This run uses the ASAP7 PDK with modified .lib files. The gates' delay, capacitance and power values were changed, so the results differ from those of the original ASAP7. The other PDK files (.lef, .gds, wire RC) are unchanged.

`config.mk`:
```
export PLATFORM = asap7
export DESIGN_NAME = adc2_capture_ctrl
export DESIGN_NICKNAME = d
export VERILOG_FILES = /design/src/rtl/adc2_pkg.sv /design/src/rtl/adc2_sync_fifo.sv /design/src/rtl/adc2_capture_ctrl.sv
export SDC_FILE = /design/constraint.sdc
export NUM_CORES = 1
export LEC_CHECK = 0
export ABC_AREA = 1
export BUFFER_PORTS_ARGS = -buffer_cell BUFx2_ASAP7_75t_R
export CAP_MARGIN = 30
export CORE_ASPECT_RATIO = 0.8
export CORE_MARGIN = 1.5
export CORE_UTILIZATION = 35
export CORNER = TC
export CTS_BUF_LIST = BUFx8_ASAP7_75t_R
export DETAILED_ROUTE_END_ITERATION = 7
export PLACE_DENSITY_LB_ADDON = 0.15
export SLEW_MARGIN = 10
export SYNTH_ARGS = -nofsm -noshare
export SYNTH_HDL_FRONTEND = slang
export SYNTH_SLANG_ARGS = --single-unit
export TC_NLDM_LIB_FILES = /design/modified/asap7sc7p5t_AO_RVT_TT_nldm_211120.lib /design/modified/asap7sc7p5t_INVBUF_RVT_TT_nldm_220122.lib /design/modified/asap7sc7p5t_OA_RVT_TT_nldm_211120.lib /design/modified/asap7sc7p5t_SIMPLE_RVT_TT_nldm_211120.lib /design/modified/asap7sc7p5t_SEQ_RVT_TT_nldm_220123.lib
```
`constraint.sdc`:
```
# times in ps, capacitances in fF
create_clock -name Adc2DCO_pi -period 510 [get_ports Adc2DCO_pi]
set_input_delay 76.5 -clock Adc2DCO_pi [delete_from_list [all_inputs] [get_ports Adc2DCO_pi]]
set_output_delay 76.5 -clock Adc2DCO_pi [all_outputs]
set_load 1 [all_outputs]
```
`src/rtl/adc2_pkg.sv`:
```
// Shared types and sizing helpers for the ADC2 frame-capture controller.
package adc2_pkg;

  typedef enum logic [1:0] {
    IDLE    = 2'd0,
    ARMED   = 2'd1,
    CAPTURE = 2'd2,
    DRAIN   = 2'd3
  } state_e;

  localparam int DATA_W_DEF = 16;
  localparam int WORD_W_DEF = 2 * DATA_W_DEF + 1;

  // Buffered word: {last, q2, q1}
  function automatic int word_w(input int data_w);
    return 2 * data_w + 1;
  endfunction

  function automatic int ptr_w(input int depth);
    return $clog2(depth);
  endfunction

endpackage

```
`src/rtl/adc2_sync_fifo.sv`:
```
// Single-clock first-word-fall-through FIFO with a registered output and synchronous flush.
module adc2_sync_fifo
  import adc2_pkg::*;
#(
  parameter int W     = WORD_W_DEF,
  parameter int DEPTH = 16
) (
  input  logic         clk,
  input  logic         rst_n,
  input  logic         flush,
  input  logic         push,
  input  logic [W-1:0] din,
  output logic         wr_ready,
  input  logic         rd_ready,
  output logic [W-1:0] dout,
  output logic         dout_valid,
  output logic         empty
);

  localparam int PW = ptr_w(DEPTH);

  logic [W-1:0]  mem [DEPTH];
  logic [PW-1:0] wr_ptr_q, rd_ptr_q, rd_ptr_nxt;
  logic          full, pop, wr_en;

  // One slot is left unused so full/empty come straight from the pointers;
  // the output register shows mem[rd_ptr] and is not an extra storage slot.
  assign full       = (wr_ptr_q + PW'(1)) == rd_ptr_q;
  assign empty      = wr_ptr_q == rd_ptr_q;
  assign pop        = dout_valid && rd_ready;
  assign wr_ready   = !full || pop;
  assign wr_en      = push && wr_ready && !flush;
  assign rd_ptr_nxt = rd_ptr_q + PW'(pop);

  always_ff @(posedge clk) begin
    if (wr_en) mem[wr_ptr_q] <= din;
  end

  always_ff @(posedge clk or negedge rst_n) begin
    if (!rst_n) begin
      wr_ptr_q   <= '0;
      rd_ptr_q   <= '0;
      dout       <= '0;
      dout_valid <= 1'b0;
    end else if (flush) begin
      wr_ptr_q   <= '0;
      rd_ptr_q   <= '0;
      dout       <= '0;
      dout_valid <= 1'b0;
    end else begin
      if (wr_en) wr_ptr_q <= wr_ptr_q + PW'(1);
      rd_ptr_q   <= rd_ptr_nxt;
      // Compared against the pre-write pointer: a new word shows one edge after its push.
      dout_valid <= wr_ptr_q != rd_ptr_nxt;
      if (wr_ptr_q != rd_ptr_nxt) dout <= mem[rd_ptr_nxt];
    end
  end

endmodule

```
`src/rtl/adc2_capture_ctrl.sv`:
```
// ADC2 frame-capture controller: arm, trigger, decimated capture into a FIFO, valid/ready drain.
// state   | meaning
// IDLE    | waiting for arm with a non-zero frame length
// ARMED   | waiting for a software or rising level-crossing trigger
// CAPTURE | pushing decimated sample pairs until the last word is buffered
// DRAIN   | waiting for the FIFO and output register to empty, then pulse done
module adc2_capture_ctrl
  import adc2_pkg::*;
#(
  parameter int DATA_W     = DATA_W_DEF,
  parameter int FIFO_DEPTH = 16,
  parameter int LEN_W      = 12
) (
  input  logic                Adc2DCO_pi,
  input  logic                Adc2Rst_n,
  input  logic [DATA_W-1:0]   q1,
  input  logic [DATA_W-1:0]   q2,
  input  logic                arm,
  input  logic                abort,
  input  logic                trig_sw,
  input  logic                trig_lvl_en,
  input  logic [DATA_W-1:0]   trig_lvl,
  input  logic [LEN_W-1:0]    frame_len,
  input  logic [3:0]          decim,
  output logic [2*DATA_W-1:0] m_data,
  output logic                m_valid,
  input  logic                m_ready,
  output logic                m_last,
  output logic                busy,
  output logic                done,
  output logic                ovf
);

  localparam int WORD_W = word_w(DATA_W);

  state_e              state_q, state_d;
  logic [LEN_W-1:0]    len_q, wrd_cnt_q;
  logic [3:0]          decim_q, dec_cnt_q;
  logic [DATA_W-1:0]   q1_prev_q;
  logic                prev_vld_q;
  logic                hold_vld_q;
  logic [2*DATA_W-1:0] hold_q;
  logic                ovf_q;

  logic                arm_ok, trig, slot, last_slot, push, drop, take_hold, lvl_hit;
  logic                fifo_wr_rdy, fifo_empty, fifo_dout_vld;
  logic [WORD_W-1:0]   fifo_din, fifo_dout;

  assign lvl_hit = trig_lvl_en && prev_vld_q && (q1_prev_q < trig_lvl) && (trig_lvl <= q1);

  always_ff @(posedge Adc2DCO_pi or negedge Adc2Rst_n) begin
    if (!Adc2Rst_n) state_q <= IDLE;
    else            state_q <= state_d;
  end

  always_comb begin
    state_d   = state_q;
    arm_ok    = 1'b0;
    trig      = 1'b0;
    slot      = 1'b0;
    last_slot = 1'b0;
    done      = 1'b0;
    unique case (state_q)
      IDLE:    arm_ok = arm && (frame_len != '0);
      ARMED:   trig   = trig_sw || lvl_hit;
      CAPTURE: slot   = !hold_vld_q && (dec_cnt_q == '0);
      DRAIN:   done   = fifo_empty && !fifo_dout_vld;
    endcase
    // The trigger cycle is push slot 0 of the frame.
    if (trig) begin
      slot      = 1'b1;
      last_slot = len_q == LEN_W'(1);
    end else if (slot) begin
      last_slot = wrd_cnt_q == (len_q - LEN_W'(1));
    end
    if (abort) begin
      arm_ok    = 1'b0;
      trig      = 1'b0;
      slot      = 1'b0;
      last_slot = 1'b0;
      done      = 1'b0;
    end
    push      = hold_vld_q ? !abort : slot;
    fifo_din  = hold_vld_q ? {1'b1, hold_q} : {last_slot, q2, q1};
    drop      = slot && !last_slot && !fifo_wr_rdy;
    take_hold = slot && last_slot && !fifo_wr_rdy;
    if (arm_ok) state_d = ARMED;
    if (trig)   state_d = CAPTURE;
    if (fifo_wr_rdy && ((slot && last_slot) || (hold_vld_q && !abort))) state_d = DRAIN;
    if (done || abort) state_d = IDLE;
  end

  always_ff @(posedge Adc2DCO_pi or negedge Adc2Rst_n) begin
    if (!Adc2Rst_n) begin
      len_q      <= '0;
      decim_q    <= '0;
      wrd_cnt_q  <= '0;
      dec_cnt_q  <= '0;
      q1_prev_q  <= '0;
      prev_vld_q <= 1'b0;
      hold_vld_q <= 1'b0;
      hold_q     <= '0;
      ovf_q      <= 1'b0;
    end else begin
      q1_prev_q  <= q1;
      prev_vld_q <= state_q == ARMED;
      if (arm_ok) begin
        len_q   <= frame_len;
        decim_q <= decim;
      end
      if (arm_ok)    ovf_q <= 1'b0;
      else if (drop) ovf_q <= 1'b1;
      // Slot 0 was taken on the trigger cycle, so both counters start one step in.
      if (trig) begin
        wrd_cnt_q <= LEN_W'(1);
        dec_cnt_q <= (decim_q == '0) ? 4'd0 : 4'd1;
      end else if (state_q == CAPTURE) begin
        dec_cnt_q <= (dec_cnt_q == decim_q) ? 4'd0 : dec_cnt_q + 4'd1;
        if (slot) wrd_cnt_q <= wrd_cnt_q + LEN_W'(1);
      end
      if (abort) begin
        hold_vld_q <= 1'b0;
      end else if (take_hold) begin
        hold_vld_q <= 1'b1;
        hold_q     <= {q2, q1};
      end else if (hold_vld_q && fifo_wr_rdy) begin
        hold_vld_q <= 1'b0;
      end
    end
  end

  adc2_sync_fifo #(
    .W     (WORD_W),
    .DEPTH (FIFO_DEPTH)
  ) u_fifo (
    .clk        (Adc2DCO_pi),
    .rst_n      (Adc2Rst_n),
    .flush      (abort),
    .push       (push),
    .din        (fifo_din),
    .wr_ready   (fifo_wr_rdy),
    .rd_ready   (m_ready),
    .dout       (fifo_dout),
    .dout_valid (fifo_dout_vld),
    .empty      (fifo_empty)
  );

  assign m_data  = fifo_dout[2*DATA_W-1:0];
  assign m_last  = fifo_dout_vld && fifo_dout[2*DATA_W];
  assign m_valid = fifo_dout_vld;
  assign busy    = state_q != IDLE;
  assign ovf     = ovf_q;

endmodule

```
`asap7_excerpts/config.mk`:
```
# Some lines of asap7/config.mk
# A value set with ?= is a default, which the design's own settings replace.
export DONT_USE_CELLS          = *x1p*_ASAP7* *xp*_ASAP7*
export DONT_USE_CELLS          += SDF* ICG*
export IO_PLACER_H             ?= M4
export IO_PLACER_V             ?= M5
export MIN_ROUTING_LAYER       ?= M2
export MIN_CLK_ROUTING_LAYER   ?= M4
export MAX_ROUTING_LAYER       ?= M7
```
`asap7_excerpts/tech.lef`:
```
# Some lines of asap7/lef/asap7_tech_1x_201209.lef
LAYER M1
  TYPE ROUTING ;
  DIRECTION VERTICAL ;
  PITCH 0.036 ;
  WIDTH 0.018 ;
END M1
LAYER M2
  TYPE ROUTING ;
  DIRECTION HORIZONTAL ;
  WIDTH 0.018 ;
  PITCH 0.045 0.036 ;
END M2
LAYER M3
  TYPE ROUTING ;
  DIRECTION VERTICAL ;
  PITCH 0.036 ;
  WIDTH 0.018 ;
END M3
LAYER M4
  TYPE ROUTING ;
  DIRECTION HORIZONTAL ;
  PITCH 0.048 ;
  WIDTH 0.024 ;
END M4
LAYER M5
  TYPE ROUTING ;
  DIRECTION VERTICAL ;
  PITCH 0.048 ;
  WIDTH 0.024 ;
END M5
LAYER M6
  TYPE ROUTING ;
  DIRECTION HORIZONTAL ;
  PITCH 0.064 ;
  WIDTH 0.032 ;
END M6
LAYER M7
  TYPE ROUTING ;
  DIRECTION VERTICAL ;
  PITCH 0.064 ;
  WIDTH 0.032 ;
  TYPE ROUTING ;
  DIRECTION VERTICAL ;
END M7
# Some lines of asap7/lef/asap7sc7p5t_28_R_1x_220121a.lef
SITE asap7sc7p5t
  CLASS CORE ;
  SIZE 0.054 BY 0.270 ;
END asap7sc7p5t
```
`asap7_excerpts/setRC.tcl`:
```
# Some lines of asap7/setRC.tcl
# Resistance in kohm and capacitance in fF, per um of wire. Final timing uses extracted values instead.
set_layer_rc -layer M2 -resistance 4.62311E-02 -capacitance 1.84542E-01
set_layer_rc -layer M3 -resistance 3.63251E-02 -capacitance 1.53955E-01
set_layer_rc -layer M4 -resistance 2.03083E-02 -capacitance 1.89434E-01
set_layer_rc -layer M5 -resistance 1.93005E-02 -capacitance 1.71593E-01
set_layer_rc -layer M6 -resistance 1.18619E-02 -capacitance 1.76146E-01
set_layer_rc -layer M7 -resistance 1.25311E-02 -capacitance 1.47030E-01
set_wire_rc -signal -resistance 3.23151E-02 -capacitance 1.73323E-01
set_wire_rc -clock -resistance 5.13971E-02 -capacitance 1.44549E-01
```
`asap7_excerpts/modified/cells.lib`:
```
/* modified .lib: these are not the original PDK's values */
/* An excerpt, not the whole library; the values are the modified ones that the flow read. It holds,
   for a selection of cell families, the type with the most instances after synthesis (run 1). It
   also covers part of the worst setup path after synthesis (run 1). Some of that path's arcs have
   their delay table, with only the index points near the path's slews and loads. Further tables are
   examples, with their first few index points only. All files have the units and conditions of the
   first. Other cells, attributes and tables are omitted. */
/* /design/modified/asap7sc7p5t_AO_RVT_TT_nldm_211120.lib (modified) */
library (asap7sc7p5t_AO_RVT_TT_nldm_211120) {
  delay_model : table_lookup;
  capacitive_load_unit (1,ff);
  leakage_power_unit : "1pW";
  time_unit : "1ps";
  voltage_unit : "1V";
  nom_voltage : 0.7;
  lu_table_template (delay_template_7x7_x1) {
    variable_1 : input_net_transition;
    variable_2 : total_output_net_capacitance;
  }
  cell (AO21x1_ASAP7_75t_R) {
    area : 0.08748;
    leakage_power () {
      value : 89.7864;
    }
    pin (Y) {
      direction : output;
      function : "(A1 * A2) + (B)";
    }
    pin (A1) {
      direction : input;
      capacitance : 0.544905;
    }
    pin (A2) {
      direction : input;
      capacitance : 0.55862;
    }
    pin (B) {
      direction : input;
      capacitance : 0.559322;
    }
  }
  cell (AOI21x1_ASAP7_75t_R) {
    area : 0.11664;
    pin (Y) {
      direction : output;
      function : "(!A1 * !B) + (!A2 * !B)";
      timing () {
        related_pin : "A1";
        timing_sense : negative_unate;
        timing_type : combinational;
        cell_fall (delay_template_7x7_x1) {
          index_1 ("10, 20, 40");
          index_2 ("0.36, 0.72, 1.44, 2.88");
          values ( \
            "8.16119, 9.21085, 11.2121, 15.2232", \
            "10.4516, 11.8142, 14.2812, 18.4518", \
            "13.3927, 15.2866, 18.6068, 24.0541" \
          );
        }
      }
    }
    pin (A1) {
      direction : input;
      capacitance : 1.09027;
    }
    pin (A2) {
      direction : input;
      capacitance : 0.944023;
    }
    pin (B) {
      direction : input;
      capacitance : 1.11168;
    }
  }
}
/* /design/modified/asap7sc7p5t_INVBUF_RVT_TT_nldm_220122.lib (modified) */
library (asap7sc7p5t_INVBUF_RVT_TT_nldm_211120) {
  lu_table_template (delay_template_7x7_x1) {
    variable_1 : input_net_transition;
    variable_2 : total_output_net_capacitance;
  }
  cell (BUFx2_ASAP7_75t_R) {
    area : 0.0729;
    leakage_power () {
      value : 88.6769;
    }
    pin (Y) {
      direction : output;
      function : "A";
      timing () {
        related_pin : "A";
        timing_sense : positive_unate;
        timing_type : combinational;
        cell_fall (delay_template_7x7_x1) {
          index_1 ("10, 20");
          index_2 ("5.76, 11.52");
          values ( \
            "31.3369, 41.9835", \
            "35.2171, 45.9758" \
          );
        }
      }
    }
    pin (A) {
      direction : input;
      capacitance : 0.42208;
    }
  }
  cell (INVx1_ASAP7_75t_R) {
    area : 0.04374;
    leakage_power () {
      value : 26.091;
    }
    pin (Y) {
      direction : output;
      function : "!A";
    }
    pin (A) {
      direction : input;
      capacitance : 0.675722;
    }
  }
  cell (INVx2_ASAP7_75t_R) {
    area : 0.05832;
    pin (Y) {
      direction : output;
      function : "!A";
      timing () {
        related_pin : "A";
        timing_sense : negative_unate;
        timing_type : combinational;
        cell_fall (delay_template_7x7_x1) {
          index_1 ("5, 10, 20");
          index_2 ("1.44, 2.88, 5.76");
          values ( \
            "4.92297, 6.98458, 11.0509", \
            "6.28637, 8.46186, 12.4779", \
            "8.25178, 11.1606, 15.5718" \
          );
        }
      }
    }
    pin (A) {
      direction : input;
      capacitance : 1.30016;
    }
  }
}
/* /design/modified/asap7sc7p5t_OA_RVT_TT_nldm_211120.lib (modified) */
library (asap7sc7p5t_OA_RVT_TT_nldm_211120) {
  lu_table_template (delay_template_7x7_x1) {
    variable_1 : input_net_transition;
    variable_2 : total_output_net_capacitance;
  }
  power_lut_template (power_template_7x7_x1) {
    variable_1 : input_transition_time;
    variable_2 : total_output_net_capacitance;
  }
  cell (OAI21x1_ASAP7_75t_R) {
    area : 0.11664;
    leakage_power () {
      value : 63.0383;
    }
    pin (Y) {
      direction : output;
      function : "(!A1 * !A2) + (!B)";
      timing () {
        related_pin : "A2";
        timing_sense : negative_unate;
        timing_type : combinational;
        cell_fall (delay_template_7x7_x1) {
          index_1 ("10, 20, 40");
          index_2 ("1.44, 2.88");
          values ( \
            "8.66858, 11.865", \
            "10.3935, 13.7463", \
            "13.0406, 16.9211" \
          );
        }
      }
      internal_power () {
        related_pin : "B";
        when : "(!A1 * A2)";
        rise_power (power_template_7x7_x1) {
          index_1 ("5, 10, 20");
          index_2 ("0.72, 1.44");
          values ( \
            "0.268613, 0.271498", \
            "0.260788, 0.266014", \
            "0.257388, 0.258915" \
          );
        }
      }
    }
    pin (A1) {
      direction : input;
      capacitance : 0.901044;
    }
    pin (A2) {
      direction : input;
      capacitance : 0.771523;
    }
    pin (B) {
      direction : input;
      capacitance : 1.01306;
    }
  }
}
/* /design/modified/asap7sc7p5t_SIMPLE_RVT_TT_nldm_211120.lib (modified) */
library (asap7sc7p5t_SIMPLE_RVT_TT_nldm_211120) {
  lu_table_template (delay_template_7x7_x1) {
    variable_1 : input_net_transition;
    variable_2 : total_output_net_capacitance;
  }
  power_lut_template (power_template_7x7_x1) {
    variable_1 : input_transition_time;
    variable_2 : total_output_net_capacitance;
  }
  cell (AND2x2_ASAP7_75t_R) {
    area : 0.08748;
    leakage_power () {
      value : 101.854;
    }
    pin (Y) {
      direction : output;
      function : "(A * B)";
      timing () {
        related_pin : "B";
        timing_sense : positive_unate;
        timing_type : combinational;
        cell_fall (delay_template_7x7_x1) {
          index_1 ("10, 20");
          index_2 ("2.88, 5.76");
          values ( \
            "19.2857, 23.5746", \
            "22.2458, 26.5465" \
          );
        }
      }
    }
    pin (A) {
      direction : input;
      capacitance : 0.391494;
    }
    pin (B) {
      direction : input;
      capacitance : 0.426321;
    }
  }
  cell (NAND2x2_ASAP7_75t_R) {
    area : 0.1458;
    pin (Y) {
      direction : output;
      function : "(!A) + (!B)";
      timing () {
        related_pin : "B";
        timing_sense : negative_unate;
        timing_type : combinational;
        cell_rise (delay_template_7x7_x1) {
          index_1 ("10, 20");
          index_2 ("1.44, 2.88, 5.76");
          values ( \
            "8.236, 10.6766, 15.3779", \
            "10.7606, 13.5354, 18.2411" \
          );
        }
      }
    }
    pin (A) {
      direction : input;
      capacitance : 1.47998;
    }
    pin (B) {
      direction : input;
      capacitance : 1.57043;
    }
  }
  cell (NAND3x1_ASAP7_75t_R) {
    area : 0.16038;
    leakage_power () {
      value : 85.3998;
    }
    pin (Y) {
      direction : output;
      function : "(!A) + (!B) + (!C)";
      internal_power () {
        related_pin : "C";
        rise_power (power_template_7x7_x1) {
          index_1 ("5, 10, 20");
          index_2 ("0.72, 1.44");
          values ( \
            "0.472662, 0.472615", \
            "0.463722, 0.465951", \
            "0.458721, 0.456506" \
          );
        }
      }
    }
    pin (A) {
      direction : input;
      capacitance : 0.996057;
    }
    pin (B) {
      direction : input;
      capacitance : 0.970454;
    }
    pin (C) {
      direction : input;
      capacitance : 0.93016;
    }
  }
  cell (NOR2x1_ASAP7_75t_R) {
    area : 0.08748;
    leakage_power () {
      value : 38.5695;
    }
    pin (Y) {
      direction : output;
      function : "(!A * !B)";
    }
    pin (A) {
      direction : input;
      capacitance : 0.961306;
    }
    pin (B) {
      direction : input;
      capacitance : 0.976493;
    }
  }
  cell (NOR2x2_ASAP7_75t_R) {
    area : 0.1458;
    pin (Y) {
      direction : output;
      function : "(!A * !B)";
      timing () {
        related_pin : "B";
        timing_sense : negative_unate;
        timing_type : combinational;
        cell_fall (delay_template_7x7_x1) {
          index_1 ("20, 40");
          index_2 ("2.88, 5.76, 11.52");
          values ( \
            "11.6571, 15.6129, 22.9617", \
            "15.3984, 20.5474, 28.5539" \
          );
        }
      }
    }
    pin (A) {
      direction : input;
      capacitance : 1.85356;
    }
    pin (B) {
      direction : input;
      capacitance : 1.9688;
    }
  }
  cell (OR3x1_ASAP7_75t_R) {
    area : 0.08748;
    leakage_power () {
      value : 52.3568;
    }
    pin (Y) {
      direction : output;
      function : "(A) + (B) + (C)";
      timing () {
        related_pin : "A";
        timing_sense : positive_unate;
        timing_type : combinational;
        cell_rise (delay_template_7x7_x1) {
          index_1 ("5, 10, 20");
          index_2 ("0.72, 1.44, 2.88");
          values ( \
            "10.7768, 13.2556, 17.9664", \
            "12.1341, 14.6083, 19.3264", \
            "14.4629, 16.943, 21.6664" \
          );
        }
      }
    }
    pin (A) {
      direction : input;
      capacitance : 0.644745;
    }
    pin (B) {
      direction : input;
      capacitance : 0.602838;
    }
    pin (C) {
      direction : input;
      capacitance : 0.603149;
    }
  }
  cell (TIEHIx1_ASAP7_75t_R) {
    area : 0.04374;
    leakage_power () {
      value : 0.605015;
    }
    pin (H) {
      direction : output;
      function : "1";
    }
  }
  cell (XOR2x2_ASAP7_75t_R) {
    area : 0.16038;
    leakage_power () {
      value : 88.5391;
    }
    pin (Y) {
      direction : output;
      function : "(A * !B) + (!A * B)";
      timing () {
        related_pin : "A";
        timing_sense : positive_unate;
        timing_type : combinational;
        when : "!B";
        cell_rise (delay_template_7x7_x1) {
          index_1 ("5, 10");
          index_2 ("1.44, 2.88");
          values ( \
            "19.2618, 22.5285", \
            "20.2705, 23.5349" \
          );
        }
      }
    }
    pin (A) {
      direction : input;
      capacitance : 0.681419;
    }
    pin (B) {
      direction : input;
      capacitance : 0.719303;
    }
  }
}
/* /design/modified/asap7sc7p5t_SEQ_RVT_TT_nldm_220123.lib (modified) */
library (asap7sc7p5t_SEQ_RVT_TT_nldm_220123) {
  lu_table_template (delay_template_7x7) {
    variable_1 : input_net_transition;
    variable_2 : total_output_net_capacitance;
  }
  power_lut_template (passive_power_template_7x1) {
    variable_1 : input_transition_time;
  }
  cell (DFFHQNx1_ASAP7_75t_R) {
    area : 0.2916;
    leakage_power () {
      value : 140.14;
    }
    pin (QN) {
      direction : output;
      function : "IQN";
      timing () {
        related_pin : "CLK";
        timing_sense : non_unate;
        timing_type : rising_edge;
        cell_rise (delay_template_7x7) {
          index_1 ("5, 10");
          index_2 ("0.72, 1.44");
          values ( \
            "59.5447, 65.7333", \
            "61.7364, 67.9319" \
          );
        }
      }
    }
    pin (CLK) {
      direction : input;
      capacitance : 0.356052;
      internal_power () {
        when : "(!D * !QN)";
        fall_power (passive_power_template_7x1) {
          index_1 ("5, 10");
          values ( \
            "0.74025, 0.735822" \
          );
        }
      }
    }
    pin (D) {
      direction : input;
      capacitance : 0.419117;
    }
    ff (IQN,IQNN) {
      clocked_on : "CLK";
      next_state : "!D";
    }
  }
}
```
# results with the modified .lib
Yosys cells after proc, flatten, opt, wreduce, memory -nomap -nowiden
Memory sizes are Yosys's and may differ from the RTL's.
Cells that the tools add are included.
{ "totals": {"register_bits": 127, "ram_bits": 528, "input_bits": 71, "out_inout_bits": 37, "elab_cells": 111, "memories": 1} }
{ "classes": {"addsub": 5, "order_cmp": 2, "eq_ne": 9, "mux": 38, "bitwise_logic": 1, "reduce_logical": 41} }
{ "mem_list": {"columns": ["name", "words", "word_bits", "rd", "rd_ports_with_merged_regs", "write_ports", "line", "text"], "rows": [
  ["u_fifo.mem", 16, 33, 1, 0, 1, "adc2_sync_fifo.sv:22", "logic [W-1:0] mem [DEPTH];"]
]} }
{ "ops": {"columns": ["op", "count"], "rows": [
  ["$mux W33", 3],
  ["$mux W12", 3],
  ["$mux W4", 6],
  ["$mux W1", 22],
  ["$logic_and A1 B1 Y1", 17],
  ["$le A16 B16 Y1", 1],
  ["$lt A16 B16 Y1", 1],
  ["$add A12 B1 Y12 const B", 1],
  ["$eq A12 B1 Y1 const B", 1],
  ["$eq A12 B12 Y1", 1],
  ["$eq A4 B4 Y1", 3],
  ["$reduce_bool A12 Y1", 1],
  ["$reduce_bool A2 Y1", 6],
  ["$sub A12 B1 Y12 const B", 1],
  ["$add A4 B1 Y4 const B", 2],
  ["$logic_not A4 Y1", 2],
  ["$mux W2", 4],
  ["$logic_not A1 Y1", 6],
  ["$add A4 B1 Y4", 1],
  ["$eq A2 B2 Y1 const B", 2],
  ["$logic_or A1 B1 Y1", 4],
  ["$ne A4 B4 Y1", 1],
  ["$reduce_and A2 Y1", 2],
  ["$reduce_bool A4 Y1", 1],
  ["4 further kinds", 4]
]} }

Logic depth before layout (Yosys ltp)
Gate-level depths: netlist (run 1).
{ "logic_depth": {"word_depth": 12, "mapped_depth": 19, "depth_no_buf": 17} }

By module
A second synthesis (run 1) with hierarchy kept.
{ "unflattened": {"hier_cells": 5082, "hier_area_um2": 638.604} }
{ "by_module_without_submodules": {"columns": ["mod", "n_inst", "cells_per_inst", "area_each_um2", "seq_area_each_um2"], "rows": [
  ["adc2_sync_fifo", 1, 4411, 547.362, 169.886],
  ["adc2_capture_ctrl", 1, 671, 91.242, 32.222]
]} }

Worst setup path before layout (run 1)
Ideal clock, no wire load.
{ "synth_path": {"kind": "input -> register", "start": "input port trig_lvl[11]", "end": "memory u_fifo.mem[1][0] (netlist name)", "setup_ps": 26.2, "arrival_time_ps": 361.4, "required_ps": 483.8, "slack_ps": 122.4, "path_stages": 18, "path_buffers": 3, "path_cell_list": "BUFx4f INVx2 NOR2x1 NOR2x1 NAND2x1 NOR2x1 NAND2x2 NOR2x1 INVx1 AOI21x1 OAI21x1 OAI21x1 OAI21x1 BUFx6f NOR2x2 AND2x2 BUFx2 OAI21x1"} }
{ "synth_via": {"elab_chain_len": 12, "word_cells_on_any_way": 13, "cone_classes": "order compare (2); mux (6); reduce/logical (5)"} }
{ "synth_rtl": {"columns": ["item", "line", "text"], "rows": [
  ["start, declared", "adc2_capture_ctrl.sv:22", "input logic [DATA_W-1:0] trig_lvl,"],
  ["$lt A16 B16 Y1", "adc2_capture_ctrl.sv:49", "assign lvl_hit = trig_lvl_en && prev_vld_q && (q1_prev_q < trig_lvl) && (trig_lvl <= q1);"],
  ["$logic_and A1 B1 Y1", "adc2_capture_ctrl.sv:49", null],
  ["$logic_and A1 B1 Y1 (*)", "adc2_capture_ctrl.sv:49", null],
  ["$logic_or A1 B1 Y1 (*)", "adc2_capture_ctrl.sv:65", "ARMED: trig = trig_sw || lvl_hit;"],
  ["$mux W1 (*)", "adc2_capture_ctrl.sv:63", "unique case (state_q)"],
  ["$mux W1 (*)", "adc2_capture_ctrl.sv:70", "if (trig) begin"],
  ["$mux W1 (*)", "adc2_capture_ctrl.sv:76", "if (abort) begin"],
  ["$mux W1 (*)", "adc2_capture_ctrl.sv:83", "push = hold_vld_q ? !abort : slot;"],
  ["$logic_and A1 B1 Y1 (*) (2 in series)", "adc2_sync_fifo.sv:32", "assign wr_en = push && wr_ready && !flush;"],
  ["$mux W1 (*)", "adc2_sync_fifo.sv:36", "if (wr_en) mem[wr_ptr_q] <= din;"],
  ["$mux W1 (not written as such) (*)", "adc2_sync_fifo.sv:36", null],
  ["end, declared", "adc2_sync_fifo.sv:22", null]
]} }
Mark *: on every way between the ends. The rest lies on a longest branch, timed or not.

Worst setup path in the final report (run 1)
{ "layout_path": {"start": "register q1_prev_q[7]", "end": "memory u_fifo.mem[8][25] (netlist name)"} }
{ "layout_via": {"elab_chain_len": 12} }
{ "layout_rtl": {"columns": ["item", "line", "text"], "rows": [
  ["start, declared", "adc2_capture_ctrl.sv:39", "logic [DATA_W-1:0] q1_prev_q;"],
  ["start signal, assigned", "adc2_capture_ctrl.sv:105", "q1_prev_q <= q1;"],
  ["$lt A16 B16 Y1", "adc2_capture_ctrl.sv:49", null],
  ["$logic_and A1 B1 Y1 (2 in series)", "adc2_capture_ctrl.sv:49", null],
  ["$logic_or A1 B1 Y1", "adc2_capture_ctrl.sv:65", null],
  ["$mux W1", "adc2_capture_ctrl.sv:63", null],
  ["$mux W1", "adc2_capture_ctrl.sv:70", null],
  ["$mux W1", "adc2_capture_ctrl.sv:76", null],
  ["$mux W1", "adc2_capture_ctrl.sv:83", null],
  ["$logic_and A1 B1 Y1 (2 in series)", "adc2_sync_fifo.sv:32", null],
  ["$mux W1", "adc2_sync_fifo.sv:36", null],
  ["$mux W1 (not written as such)", "adc2_sync_fifo.sv:36", null]
]} }
Every way passes these cells.

Cells and area after synthesis (run 1), for the excerpt's cell types
{ "synth_cells_by_type": {"columns": ["lib_cell", "count", "total_area_um2"], "rows": [
  ["OAI21x1", 645, 75.233],
  ["NAND3x1", 540, 86.605],
  ["DFFHQNx1", 528, 153.965],
  ["INVx1", 404, 17.671],
  ["BUFx2", 354, 25.807],
  ["AO21x1", 222, 19.421],
  ["NOR2x1", 179, 15.659],
  ["AND2x2", 83, 7.261],
  ["AOI21x1", 75, 8.748],
  ["XOR2x2", 43, 6.896],
  ["OR3x1", 17, 1.487],
  ["NOR2x2", 2, 0.292],
  ["INVx2", 2, 0.117],
  ["NAND2x2", 1, 0.146],
  ["TIEHIx1", 1, 0.044],
  ["types not in the excerpt (21)", 918, 131.482],
  ["all cells", 4014, 550.832]
]} }

Slew, load and delay along the worst setup path after synthesis (run 1)
Ideal clock, no wire load.
{ "synth_path_start": {"kind": "input -> register", "input_arrival_ps": 76.5} }
{ "synth_path_arcs": {"columns": ["lib_cell", "arc", "edge_in_out", "in_slew_ps", "output_load_fF", "cell_delay_ps", "out_arrival_ps"], "rows": [
  ["BUFx4f", "A -> Y", "rise -> rise", 0.0, 4.53, 18.3, 94.8],
  ["INVx2", "A -> Y", "rise -> fall", 15.5, 0.97, 6.5, 101.3],
  ["NOR2x1", "B -> Y", "fall -> rise", 6.3, 1.83, 10.2, 111.5],
  ["NOR2x1", "A -> Y", "rise -> fall", 15.8, 0.76, 9.7, 121.2],
  ["NAND2x1", "B -> Y", "fall -> rise", 9.7, 1.70, 11.3, 132.5],
  ["NOR2x1", "A -> Y", "rise -> fall", 17.4, 1.57, 12.4, 145.0],
  ["NAND2x2", "B -> Y", "fall -> rise", 13.7, 2.50, 11.1, 156.0],
  ["NOR2x1", "A -> Y", "rise -> fall", 15.6, 1.79, 12.5, 168.6],
  ["INVx1", "A -> Y", "fall -> rise", 14.5, 1.08, 10.0, 178.6],
  ["AOI21x1", "A1 -> Y", "rise -> fall", 11.8, 0.77, 9.8, 188.4],
  ["OAI21x1", "A2 -> Y", "fall -> rise", 11.4, 3.20, 16.8, 205.2],
  ["OAI21x1", "A2 -> Y", "rise -> fall", 27.0, 2.43, 13.8, 218.9],
  ["OAI21x1", "A2 -> Y", "fall -> rise", 18.3, 4.87, 23.2, 242.1],
  ["BUFx6f", "A -> Y", "rise -> rise", 38.2, 9.35, 32.3, 274.5],
  ["NOR2x2", "B -> Y", "rise -> fall", 20.5, 5.74, 15.7, 290.2],
  ["AND2x2", "B -> Y", "fall -> fall", 19.6, 3.58, 23.2, 313.4],
  ["BUFx2", "A -> Y", "fall -> fall", 13.7, 7.71, 36.4, 349.8],
  ["OAI21x1", "A2 -> Y", "fall -> rise", 33.0, 0.42, 11.6, 361.4]
]} }
{ "synth_capture": {"arrival_time_ps": 361.4, "required_ps": 483.8, "slack_ps": 122.4} }

# results with the modified .lib
==> reports/qor.txt, run 1 <==
Run status: complete, no violations
Maximum ir drop on the vdd rail: 1.89 mV
Source of the worst register-to-register timing path: q1_prev_q[7]
Count of nets after finishing: 4201
Combinational share of power: 18.4%
Capturing element type of the critical path: flip-flop
Internal: 3.26 mW
Max stage delay cell, worst path: DFFASRHQNx1
Maximum clock path buffer count: 3
Die Footprint: 1820 sq um
Sw power: 1.04 mW
Crit Reg-Reg Endpoint: u_fifo.mem[8][25]
Levels on crit path: 13
Sequential fraction of the synthesis area: 36.7%
Gp weighted congestion: 0.556
Setup violations, final: 0
Syn_area_per_cell: 0.137 sq um
Count of vias placed by the detailed router: 36300
Post-Syn Instances: 4014
Register bit total from synthesis: 655
Reg2Reg Depth: 13
Post-layout minimum cycle time: 458 ps
Final global-route overflow total: 0
First-pass DRT Iterations: 5
Final period util: 89.7%
Startpoint of the most critical hold path: q1[1]
Largest stage delay on the critical path: 87 ps
M4 routed wirelength: 729 um
DRT M2 WL: 6570 um
Area added between synthesis and finish: 6.14%
First-pass GRT wire length: 20500 um
Fraction of layout cells with a size suffix above 1: 20.8%
Pin slew with the least headroom to its limit: 261 ps
Skew final: 7.87 ps
Max Fclk: 2190 MHz
Vias in the first global route: 32300
Aggregate global-route resource usage: 9.20%
Root Buffer: BUFx8
Routed len/inst: 3.14 um
Antenna Nets Post-Route: 0
M3 layer wire length in the routed design: 6600 um
Post CTS Setup Buffer Count: 0
Number of diodes added for antenna fixing: 0
Kind of critical path: reg2reg
Source-to-sink clock delay at the later pin of the worst-skew pair: 106 ps
Power density over cell area: 7360 nW/um^2
Area share of the largest cell type after synthesis: 28.0%
Leakage: 306 nW
Worst setup path startpoint: q1_prev_q[7]
Total Negative Setup Slacks: 0 ps
Number of distinct library cell variants in the gate-level netlist after synthesis: 36
RSZ-0062 raised after global routing: false
Number of buffers added by the clock tree synthesis step: 88
Area of all placed cells without fillers: 585 sq um
# DRC: 0
# H-tree levels: 3
Number of instances on the worst hold path: 3
Worst reg-to-reg setup slack: 52 ps
Data required time at the worst endpoint: 606 ps
Largest delay contributor family on the critical path: compound AO/OA/AOI/OAI gates
Class of the tightest hold or removal check: in2reg
Row count: 130
Clock transition at the register clock pins on the worst setup and hold paths after CTS: 14 ps
Critical path cell sequence: XOR2x2, NAND2x1, NOR2x1, AOI21x1, OAI21x1, AOI21x1, OAI21x1, OAI21x1, OAI21x1, NOR2x1, BUFx3, NAND3x1, OAI21x1
Area inside the core boundary: 1560 sq um
Slew Viols, Final: 0
Sum of buffers and inverters on the critical path: 1
Relative slew margins: 18.6%
Hold Violations, Final: 0
Synth warn: 1
Hpwl dp: 8780 um
Maximum number of pins on one net before global-route repair: 78
Cell type with the largest total area after synthesis: DFFHQNx1
Detailed-route vias per instance: 8.04
Max-capacitance violation count: 0
Clk pwr share: 28.0%
Area of placed instances: 556 sq um
Element type at the critical path start: flip-flop
Timing endpoint of the critical path: u_fifo.mem[8][25]
Final Routed Wirelength: 14200 um
Number of sinks on the clock net: 655
Initial drt markers: 644
Sw Ratio: 24.2%
Die span in x: 47.4 um
CP arrival: 554 ps
Largest fanout of any net on the critical path: 39
I/O pin cnt: 108
Die Y: 38.5 um
CTS tree: built
Port buffer count: 107
Cell area after technology mapping: 551 sq um
Starting Density: 35.4%
Leading cell types by total area after synthesis: DFFHQNx1 28%, NAND3x1 16%, OAI21x1 14%, DFFASRHQNx1 8.7%, NAND2x1 5.8%
Share of power burned in registers: 53.6%
Highest Signal Layer: M5
Most frequent cell on the critical path: OAI21x1
worst reg2reg max path, stage delays in order, from the launching register on:
cell	delay [ps]
DFFASRHQNx1	87
XOR2x2	38
NAND2x1	10
NOR2x1	12
AOI21x1	14
OAI21x1	18
AOI21x1	14
OAI21x1	21
OAI21x1	17
OAI21x1	33
NOR2x1	33
BUFx3	75
NAND3x1	68
OAI21x1	11
cell usage in the layout (no fill, tap or decap), types with 4 or more instances in the layout:
| cell | netlist | routed |
|---|---|---|
| AND3x1 | 11 | 11 |
| BUFx8 | 0 | 121 |
| OAI22x1 | 35 | 35 |
| OR5x1 | 5 | 5 |
| INVx2 | 2 | 10 |
| OAI21x1 | 645 | 645 |
| AND2x2 | 83 | 83 |
| NOR3x1 | 5 | 5 |
| TIEHIx1 | 1 | 127 |
| NAND2x1 | 368 | 368 |
| OA21x2 | 33 | 33 |
| NOR2x1 | 179 | 179 |
| OR2x2 | 4 | 4 |
| INVx1 | 404 | 421 |
| OR4x1 | 8 | 8 |
| OR3x1 | 17 | 17 |
| OA211x2 | 198 | 198 |
| DFFASRHQNx1 | 127 | 127 |
| BUFx2 | 354 | 191 |
| AOI21x1 | 75 | 75 |
| NAND3x1 | 540 | 540 |
| AO21x1 | 222 | 222 |
| XOR2x2 | 43 | 43 |
| OA22x2 | 33 | 33 |
| DFFHQNx1 | 528 | 528 |
| BUFx6f | 2 | 70 |
| XNOR2x2 | 15 | 15 |
| BUFx3 | 38 | 60 |
| INVx3 | 0 | 6 |
power by group through the flow:
| stage | Combinational [mW] | Clock, mW | Sequential [mW] |
|---|---|---|---|
| after floorplan | 0.672 | 0 | 2.35 |
| after global placement | 0.786 | 0 | 2.37 |
| after detailed placement | 0.787 | 0 | 2.37 |
| after CTS | 0.799 | 1.22 | 2.31 |
| after global routing | 0.842 | 1.28 | 2.32 |
| final | 0.790 | 1.21 | 2.31 |
synthesized netlist by cell type:
| cell type | number |
|---|---|
| AND2x2 | 83 |
| DFFASRHQNx1 | 127 |
| NOR2x1 | 179 |
| XNOR2x1 | 3 |
| NAND2x1 | 368 |
| OAI21x1 | 645 |
| BUFx4f | 1 |
| BUFx3 | 38 |
| AND3x1 | 11 |
| AND5x1 | 2 |
| AOI21x1 | 75 |
| AO21x1 | 222 |
| OR5x1 | 5 |
| INVx1 | 404 |
| BUFx12f | 8 |
| BUFx4 | 18 |
| NAND2x2 | 1 |
| TIEHIx1 | 1 |
| NOR3x1 | 5 |
| DFFHQNx1 | 528 |
| OA211x2 | 198 |
| BUFx6f | 2 |
| NOR2x2 | 2 |
| OA22x2 | 33 |
| OR2x2 | 4 |
| INVx2 | 2 |
| AND4x1 | 3 |
| XOR2x2 | 43 |
| BUFx5 | 1 |
| OA21x2 | 33 |
| OR4x1 | 8 |
| XNOR2x2 | 15 |
| OR3x1 | 17 |
| OAI22x1 | 35 |
| BUFx2 | 354 |
| NAND3x1 | 540 |
area by class of cell:
cell class              instances  area, sq um
tie cells                     127         5.55
well taps                     326         9.51
repair buffers                322         29.5
flip-flops and latches        655          202
clock buffers                 121         21.2
clock inverters                32         1.57
fillers                      7502          971
inverters                     406         17.9
multi-input cells            2530          297
kinds of logic after synthesis:
logic type	share of synthesized area [%]
buffers and inverters	9.33
AND/OR/NAND/NOR	26.8
other	0.00794
AO/OA/AOI/OAI	25.4
XOR/XNOR	1.78
flip-flops	36.7
timing repair:
action | 4_1_cts | 5_1_grt
endpoints found under the hold margin | 120 | 0
setup endpoints to repair | 0 | 0
hold buffers | 85 | 0
gates resized for setup | 0 | 0
worst min-delay path by stage:
stage                                    end  slack (ps)
after floorplan                 dec_cnt_q[0]          50
after global placement    u_fifo.mem[12][29]          57
after detailed placement  u_fifo.mem[12][31]          57
after CTS                       q1_prev_q[1]         0.2
after global routing            q1_prev_q[1]         0.1
final                           q1_prev_q[1]          14
flip-flops by register name, indices dropped and copies added, names as in the netlist:
register	cells
u_fifo.mem	528
u_fifo.dout_valid	1
prev_vld_q	1
wrd_cnt_q	12
q1_prev_q	16
hold_vld_q	1
decim_q	4
len_q	12
dec_cnt_q	4
u_fifo.wr_ptr_q	4
hold_q	32
ovf	1
state_q	2
u_fifo.rd_ptr_q	4
u_fifo.dout	33
metrics by stage:
| stage | util [%] | worst slack, ps | power, mW | cells | hold slack (ps) |
|---|---|---|---|---|---|
| 2_1_floorplan | - | 122 | 3.02 | 4140 | 49.6 |
| 3_3_place_gp | 35.7 | 37.1 | 3.15 | 4281 | 57.0 |
| 3_5_place_dp | 35.7 | 33.7 | 3.15 | 4281 | 57.3 |
| 4_1_cts | 37.6 | 61.6 | 4.33 | 4519 | 0.184 |
| 5_1_grt | 37.6 | 38.8 | 4.44 | 4519 | 0.0963 |
| 6_report | 37.6 | 52.4 | 4.30 | 4519 | 14.2 |
layer usage:
metal	vias up	track usage (%)
M6	0	0
M4	241	1.64
M3	1288	17.8
M2	21300	23.9
M5	0	1.38
M1	13500	-
M7	-	0
(Power assumes the default switching activity.)
==> run 2: changes to the inputs <==
Settings changed: CELL_PAD_IN_SITES_DETAIL_PLACEMENT from default to 2, CELL_PAD_IN_SITES_GLOBAL_PLACEMENT from default to 2.
# results with the modified .lib
==> reports/qor.txt, run 2 (synthesized netlist as in run 1, its figures left out) <==
Post-layout power: 4.38 mW (+1.8%)
Hold Violations, Final: 0 (unchanged)
Final period util: 87.5% (-2.2 points)
Skew final: 6.67 ps (-1.20 ps)
Kind of critical path: reg2reg
Initial drt markers: 559 (-13%)
Fraction of layout cells with a size suffix above 1: 21.1% (+0.32 points)
Relative slew margins: 24.8% (+6.3 points)
Root Buffer: BUFx8
Maximum clock path buffer count: 3 (unchanged)
Register name with the most flops: u_fifo.mem
Worst setup path startpoint: q1_prev_q[11]
First-pass DRT Iterations: 4 (-1)
Number of sinks on the clock net: 655 (unchanged)
Gp weighted congestion: 0.545 (-2.0%)
Largest register FFs: 528 (unchanged)
Vias in the first global route: 34500 (+7.0%)
Crit Reg-Reg Endpoint: u_fifo.mem[4][12]
CP arrival: 543 ps (-11 ps)
Antenna Nets Post-Route: 0 (unchanged)
Capturing element type of the critical path: flip-flop
Post-layout minimum cycle time: 446 ps (-11.5 ps)
Hpwl dp: 9700 um (+11%)
Final global-route overflow total: 0 (unchanged)
CTS tree: built
Source of the worst register-to-register timing path: q1_prev_q[11]
M3 layer wire length in the routed design: 7160 um (+8.6%)
Data required time at the worst endpoint: 607 ps (about the same)
Largest fanout of any net on the critical path: 22 (-44%)
Area added between synthesis and finish: 6.53%
Number of diodes added for antenna fixing: 0 (unchanged)
Die Y: 38.5 um (unchanged)
First-pass GRT wire length: 22200 um (+8.2%)
RSZ-0062 raised after global routing: false
Total Negative Setup Slacks: 0 ps (unchanged)
Die Footprint: 1820 sq um (unchanged)
Registers with the most flip-flops: u_fifo.mem: 528 flops, u_fifo.dout: 33 flops, hold_q: 32 flops
Count of vias placed by the detailed router: 37000 (+2.0%)
Maximum ir drop on the vdd rail: 2.09 mV (+11%)
Worst reg-to-reg setup slack: 64 ps (+11 ps)
Detailed-route vias per instance: 8.17 (+1.6%)
Slew Viols, Final: 0 (unchanged)
# H-tree levels: 3 (unchanged)
Post-cts sizing count: 0 (unchanged)
Power density over cell area: 7470 nW/um^2 (+1.5%)
Pin slew with the least headroom to its limit: 240 ps (-20.1 ps)
Max-capacitance violation count: 0 (unchanged)
Clock transition at the register clock pins on the worst setup and hold paths after CTS: 15 ps (about the same)
Number of buffers added by the clock tree synthesis step: 89 (+1.1%)
Source-to-sink clock delay at the later pin of the worst-skew pair: 106 ps (about the same)
Die span in x: 47.4 um (unchanged)
Setup violations, final: 0 (unchanged)
Leading cell type in the layout, fill and taps excluded: OAI21x1
Starting Density: 35.4% (unchanged)
Count of nets after finishing: 4210 (+0.21%)
Hold endpoint: state_q[1]
Area inside the core boundary: 1560 sq um (unchanged)
Element type at the critical path start: flip-flop
Max Fclk: 2240 MHz (+2.6%)
DRT M2 WL: 7290 um (+11%)
Run status: complete, no violations
I/O pin cnt: 108 (unchanged)
# DRC: 0 (unchanged)
Leakage: 308 nW (+0.74%)
Final Routed Wirelength: 15400 um (+8.5%)
Startpoint of the most critical hold path: trig_sw
Number of instances on the worst hold path: 5 (+2)
Row count: 130 (unchanged)
Leading cell types in the layout, fill and taps excluded: 645 x OAI21x1, 540 x NAND3x1, 528 x DFFHQNx1
Aggregate global-route resource usage: 10.0% (+0.80 points)
Reg2Reg Depth: 16 (+3)
M4 routed wirelength: 628 um (-14%)
Post CTS Setup Buffer Count: 0 (unchanged)
Port buffer count: 107 (unchanged)
Routed len/inst: 3.40 um (+8.1%)
Maximum number of pins on one net before global-route repair: 79 (+1.3%)
CTS hold repair buffers: 86 (+1.2%)
Class of the tightest hold or removal check: in2reg
[run 2: power breakdown]
part,internal (mW),switching [mW]
sequential,2.20,0.114
clock,0.766,0.505
combinational,0.352,0.447
[run 2: worst max-delay path, stage by stage, from the launching register on]
cell	delay, ps
DFFASRHQNx1	90
XOR2x2	38
NAND2x1	9
OAI21x1	11
NAND2x1	8
NAND2x1	8
INVx1	8
OAI21x1	9
AOI21x1	13
OAI21x1	21
OAI21x1	16
OAI21x1	32
NOR2x1	33
BUFx6f	38
BUFx6f	43
NAND3x1	22
OAI21x1	12
[run 2: routing by layer]
layer	global-route usage, %	part of all wire, %	vias to the layer above
M1	-	-	13500
M7	0	0	-
M4	1.64	4.1	252
M2	25.9	47	22200
M3	19.6	46	1098
M6	0	0	0
M5	1.42	2.1	0
[run 2: worst max path at each step]
stage                              to  slack [ps]  cells past startpoint
floorplan            u_fifo.mem[1][0]         122                     18
global placement     u_fifo.mem[0][9]          47                     17
detailed placement   u_fifo.mem[0][9]          44                     17
CTS                 u_fifo.mem[4][12]          66                     16
global route        u_fifo.mem[9][12]          42                     15
finish              u_fifo.mem[4][12]          64                     16
[run 2: final cells by class]
cell class | instances | area (sq um)
inverters | 406 | 17.9
repair buffers | 330 | 30.0
tie cells | 127 | 5.55
clock buffers | 131 | 22.9
multi-input cells | 2530 | 297
clock inverters | 30 | 1.41
fillers | 8928 | 969
flip-flops and latches | 655 | 202
well taps | 326 | 9.51
[run 2: metrics by stage]
step,worst slack [ps],instances,instance area (sq um),hold slack (ps),utilization (%)
finish,63.9,4535,587,12.3,37.7
global route,42.0,4535,587,0.838,37.7
CTS,66.2,4535,587,0.127,37.7
detailed placement,44.3,4288,556,57.4,35.7
global placement,46.7,4288,556,57.0,35.7
floorplan,122,4140,556,49.6,-
==> run 3: changes to the inputs <==
Settings changed: ABC_AREA 1 to 0.
Clock period 510 ps to 535 ps, I/O delays scaled along.
# results with the modified .lib
==> reports/qor.txt, run 3 <==
Final global-route overflow total: 0 (unchanged)
Area inside the core boundary: 1340 sq um (-14%)
Busiest metal layer after global routing: M2
I/O pin cnt: 108 (unchanged)
Setup slack at placement: 44.9 ps (+0.527 ps)
Post-layout minimum cycle time: 486 ps (+39.9 ps)
Leakage: 261 nW (-15%)
Levels on crit path: 10 (-6)
Largest fanout of any net on the critical path: 52 (+140%)
Source-to-sink clock delay at the later pin of the worst-skew pair: 106 ps (about the same)
Run status: complete, no violations
Pin slew with the least headroom to its limit: 248 ps (+7.02 ps)
Post-Syn Instances: 3597 (-10%)
Total Negative Setup Slacks: 0 ps (unchanged)
M3 track utilization from global routing: 19.7% (+0.084 points)
Proportion of synthesized flip-flops having asynchronous set or reset: 19.4% (unchanged)
Port buffer count: 107 (unchanged)
Area of placed instances: 479 sq um (-14%)
M3 layer wire length in the routed design: 6300 um (-12%)
Number of distinct library cell variants in the gate-level netlist after synthesis: 42 (+17%)
Aggregate global-route resource usage: 9.45% (-0.55 points)
Element type at the critical path start: flip-flop
Clock transition at the register clock pins on the worst setup and hold paths after CTS: 16 ps (about the same)
Number of buffers added by the clock tree synthesis step: 89 (unchanged)
Largest stage delay on the critical path: 101 ps (+11 ps)
Sequential fraction of the synthesis area: 42.6% (+5.9 points)
Area of all placed cells without fillers: 510 sq um (-13%)
M4 routed wirelength: 626 um (-0.32%)
Power density over cell area: 8660 nW/um^2 (+16%)
Area share of the largest cell type after synthesis: 32.4% (+4.5 points)
Timing endpoint of the critical path: u_fifo.mem[6][15]
Final Routed Wirelength: 12800 um (-17%)
Count of nets after finishing: 3841 (-8.8%)
M2 Use GR: 22.7% (-3.2 points)
Setup violations, final: 0 (unchanged)
# H-tree levels: 3 (unchanged)
Starting Density: 35.3% (-0.10 points)
Row count: 121 (-6.9%)
# DRC: 0 (unchanged)
Synth warn: 1 (unchanged)
First-pass GRT wire length: 18900 um (-15%)
RSZ-0062 raised after global routing: false
Relative slew margins: 22.7% (-2.2 points)
GRT M4 Usage: 1.88% (+0.25 points)
Source of the worst register-to-register timing path: u_fifo.wr_ptr_q[2]
Worst reg-to-reg setup slack: 49 ps (-15 ps)
Maximum clock path buffer count: 3 (unchanged)
Die Footprint: 1590 sq um (-13%)
Leading cell type in the layout, fill and taps excluded: NAND2x1
DRT M2 WL: 5540 um (-24%)
Die span in x: 44.2 um (-6.7%)
Detailed-route vias per instance: 7.89 (-3.4%)
Syn_area_per_cell: 0.132 sq um (-3.9%)
First-pass DRT Iterations: 4 (unchanged)
Leading cell types by total area after synthesis: DFFHQNx1 32%, NAND2x1 15%, OA21x2 12%, DFFASRHQNx1 10%, OA211x2 6.6%
Die Y: 35.9 um (-6.6%)
Hpwl dp: 8090 um (-17%)
Fillcell total: 7630 (-15%)
Crit Reg-Reg Endpoint: u_fifo.mem[6][15]
Post-synth top cells: 787 x NAND2x1, 573 x OA21x2, 528 x DFFHQNx1, 283 x INVx1, 269 x OA211x2
Cell area after technology mapping: 475 sq um (-14%)
Number of diodes added for antenna fixing: 0 (unchanged)
Routed len/inst: 3.08 um (-9.4%)
Registers with the most flip-flops: u_fifo.mem: 528 flops, u_fifo.dout: 33 flops, hold_q: 32 flops
Gp weighted congestion: 0.552 (+1.4%)
Register bit total from synthesis: 655 (unchanged)
Max-capacitance violation count: 0 (unchanged)
Critical path cell sequence: INVx1, AND2x2, AND2x2, OA222x2, OR3x1, OR3x1, AO21x2, BUFx6f, NAND2x1, OA21x2
Worst setup path startpoint: u_fifo.wr_ptr_q[2]
Final period util: 90.9% (+3.4 points)
Max stage delay cell, worst path: DFFASRHQNx1
CP arrival: 573 ps (+30 ps)
Antenna Nets Post-Route: 0 (unchanged)
Fraction of layout cells with a size suffix above 1: 37.0% (+16 points)
Area added between synthesis and finish: 7.56%
Cell type with the largest total area after synthesis: DFFHQNx1
Number of sinks on the clock net: 655 (unchanged)
Post CTS Setup Buffer Count: 0 (unchanged)
Data required time at the worst endpoint: 622 ps (+15 ps)
Count of vias placed by the detailed router: 32700 (-12%)
Vias in the first global route: 32100 (-6.9%)
Sum of buffers and inverters on the critical path: 2 (-1)
Register name with the most flops: u_fifo.mem
Reg2Reg Depth: 10 (-6)
Root Buffer: BUFx8
Largest delay contributor family on the critical path: simple AND/OR/NAND/NOR gates
Largest register FFs: 528 (unchanged)
Hold Violations, Final: 0 (unchanged)
Leading cell types in the layout, fill and taps excluded: 787 x NAND2x1, 573 x OA21x2, 528 x DFFHQNx1
Leading cell type by number of instances after synthesis: NAND2x1
Kind of critical path: reg2reg
CTS tree: built
Most used flip-flop cell after synthesis: DFFHQNx1
Initial drt markers: 584 (+4.5%)
Max Fclk: 2060 MHz (-8.2%)
Skew final: 7.51 ps (+0.840 ps)
Worst-case setup margin in the final layout: 49.0 ps (-14.9 ps)
Maximum number of pins on one net before global-route repair: 67 (-15%)
Capturing element type of the critical path: flip-flop
Slew Viols, Final: 0 (unchanged)
Maximum ir drop on the vdd rail: 2.01 mV (-4.1%)
Class of the tightest hold or removal check: in2reg
==> run 3: cell count changes in the layout (fill, tap and decap cells not counted), sizes merged, moves of 71 or more <==
| cell | change |
|---|---|
| OA21 | +540 |
| NAND3 | -538 |
| OAI21 | -500 |
| NAND2 | +418 |
| NOR2 | -125 |
| INV | -114 |
| AOI21 | -72 |
| OA211 | +71 |
==> run 3: through the flow <==
stage / utilization [%] / instances / power (mW) / hold slack (ps)
after CTS: 37.9 / 4142 / 4.45 / 0.0413
after global placement: 35.6 / 3888 / 3.25 / 65.4
after global routing: 38.0 / 4148 / 4.56 / 0.651
final: 38.0 / 4148 / 4.42 / 15.6
after floorplan: - / 3723 / 3.12 / 53.4
after detailed placement: 35.6 / 3888 / 3.27 / 65.6
==> run 3: repair_timing <==
action	CTS	global route
setup endpoints to repair	0	0
gates resized for setup	0	0
hold buffers	88	6
endpoints found under the hold margin	124	6
==> run 3: routing by layer <==
metal,share of wire (%),up-vias
M1,-,12200
M2,43,19300
M3,49,1034
M4,4.9,280
M5,2.3,0
M6,0,0
M7,0,-
==> run 3: final cells by class <==
cell class / count / area [sq um] / area share, %
clock buffer: 127 / 22.2 / 4.35
timing repair buffer: 290 / 25.2 / 4.94
multi-input combinational: 2324 / 232 / 45.5
sequential: 655 / 202 / 39.6
tie: 127 / 5.55 / 1.09
inverter: 283 / 12.4 / 2.43
tap: 303 / 8.84 / 1.73
clock inverter: 39 / 2.06 / 0.403
==> run 3: worst min path at each step <==
| stage | startpoint | to | cells after the start |
|---|---|---|---|
| global placement | u_fifo.dout[30] | u_fifo.dout[30] | 1 |
| detailed placement | u_fifo.dout[30] | u_fifo.dout[30] | 1 |
| finish | q1[9] | hold_q[9] | 3 |
| global route | q1[14] | hold_q[14] | 3 |
| floorplan | Adc2Rst_n | dec_cnt_q[0] | 0 |
| CTS | q2[15] | hold_q[31] | 3 |
==> run 3: tightest hold or removal path, cell delays in order <==
cell and delay [ps]:
BUFx2 16, BUFx2 23, OA21x2 18
==> run 3: logic make-up (layout without fill, tap and decap cells) <==
group | after synthesis | count (layout) | share of synthesized area, %
AO/OA/AOI/OAI | 1216 | 1216 | 27.3
AND/OR/NAND/NOR | 1039 | 1039 | 19.3
flip-flops | 655 | 655 | 42.6
buffers and inverters | 617 | 739 | 8.52
XOR/XNOR | 61 | 61 | 2.07
adder cells (fa/ha/maj) | 8 | 8 | 0.221
other | 1 | 127 | 0.00922
==> run 3: power breakdown <==
| part | internal [mW] | switching [mW] |
|---|---|---|
| Clock | 0.713 | 0.481 |
| Combinational | 0.522 | 0.413 |
| Sequential | 2.15 | 0.140 |
| Total | 3.38 | 1.03 |
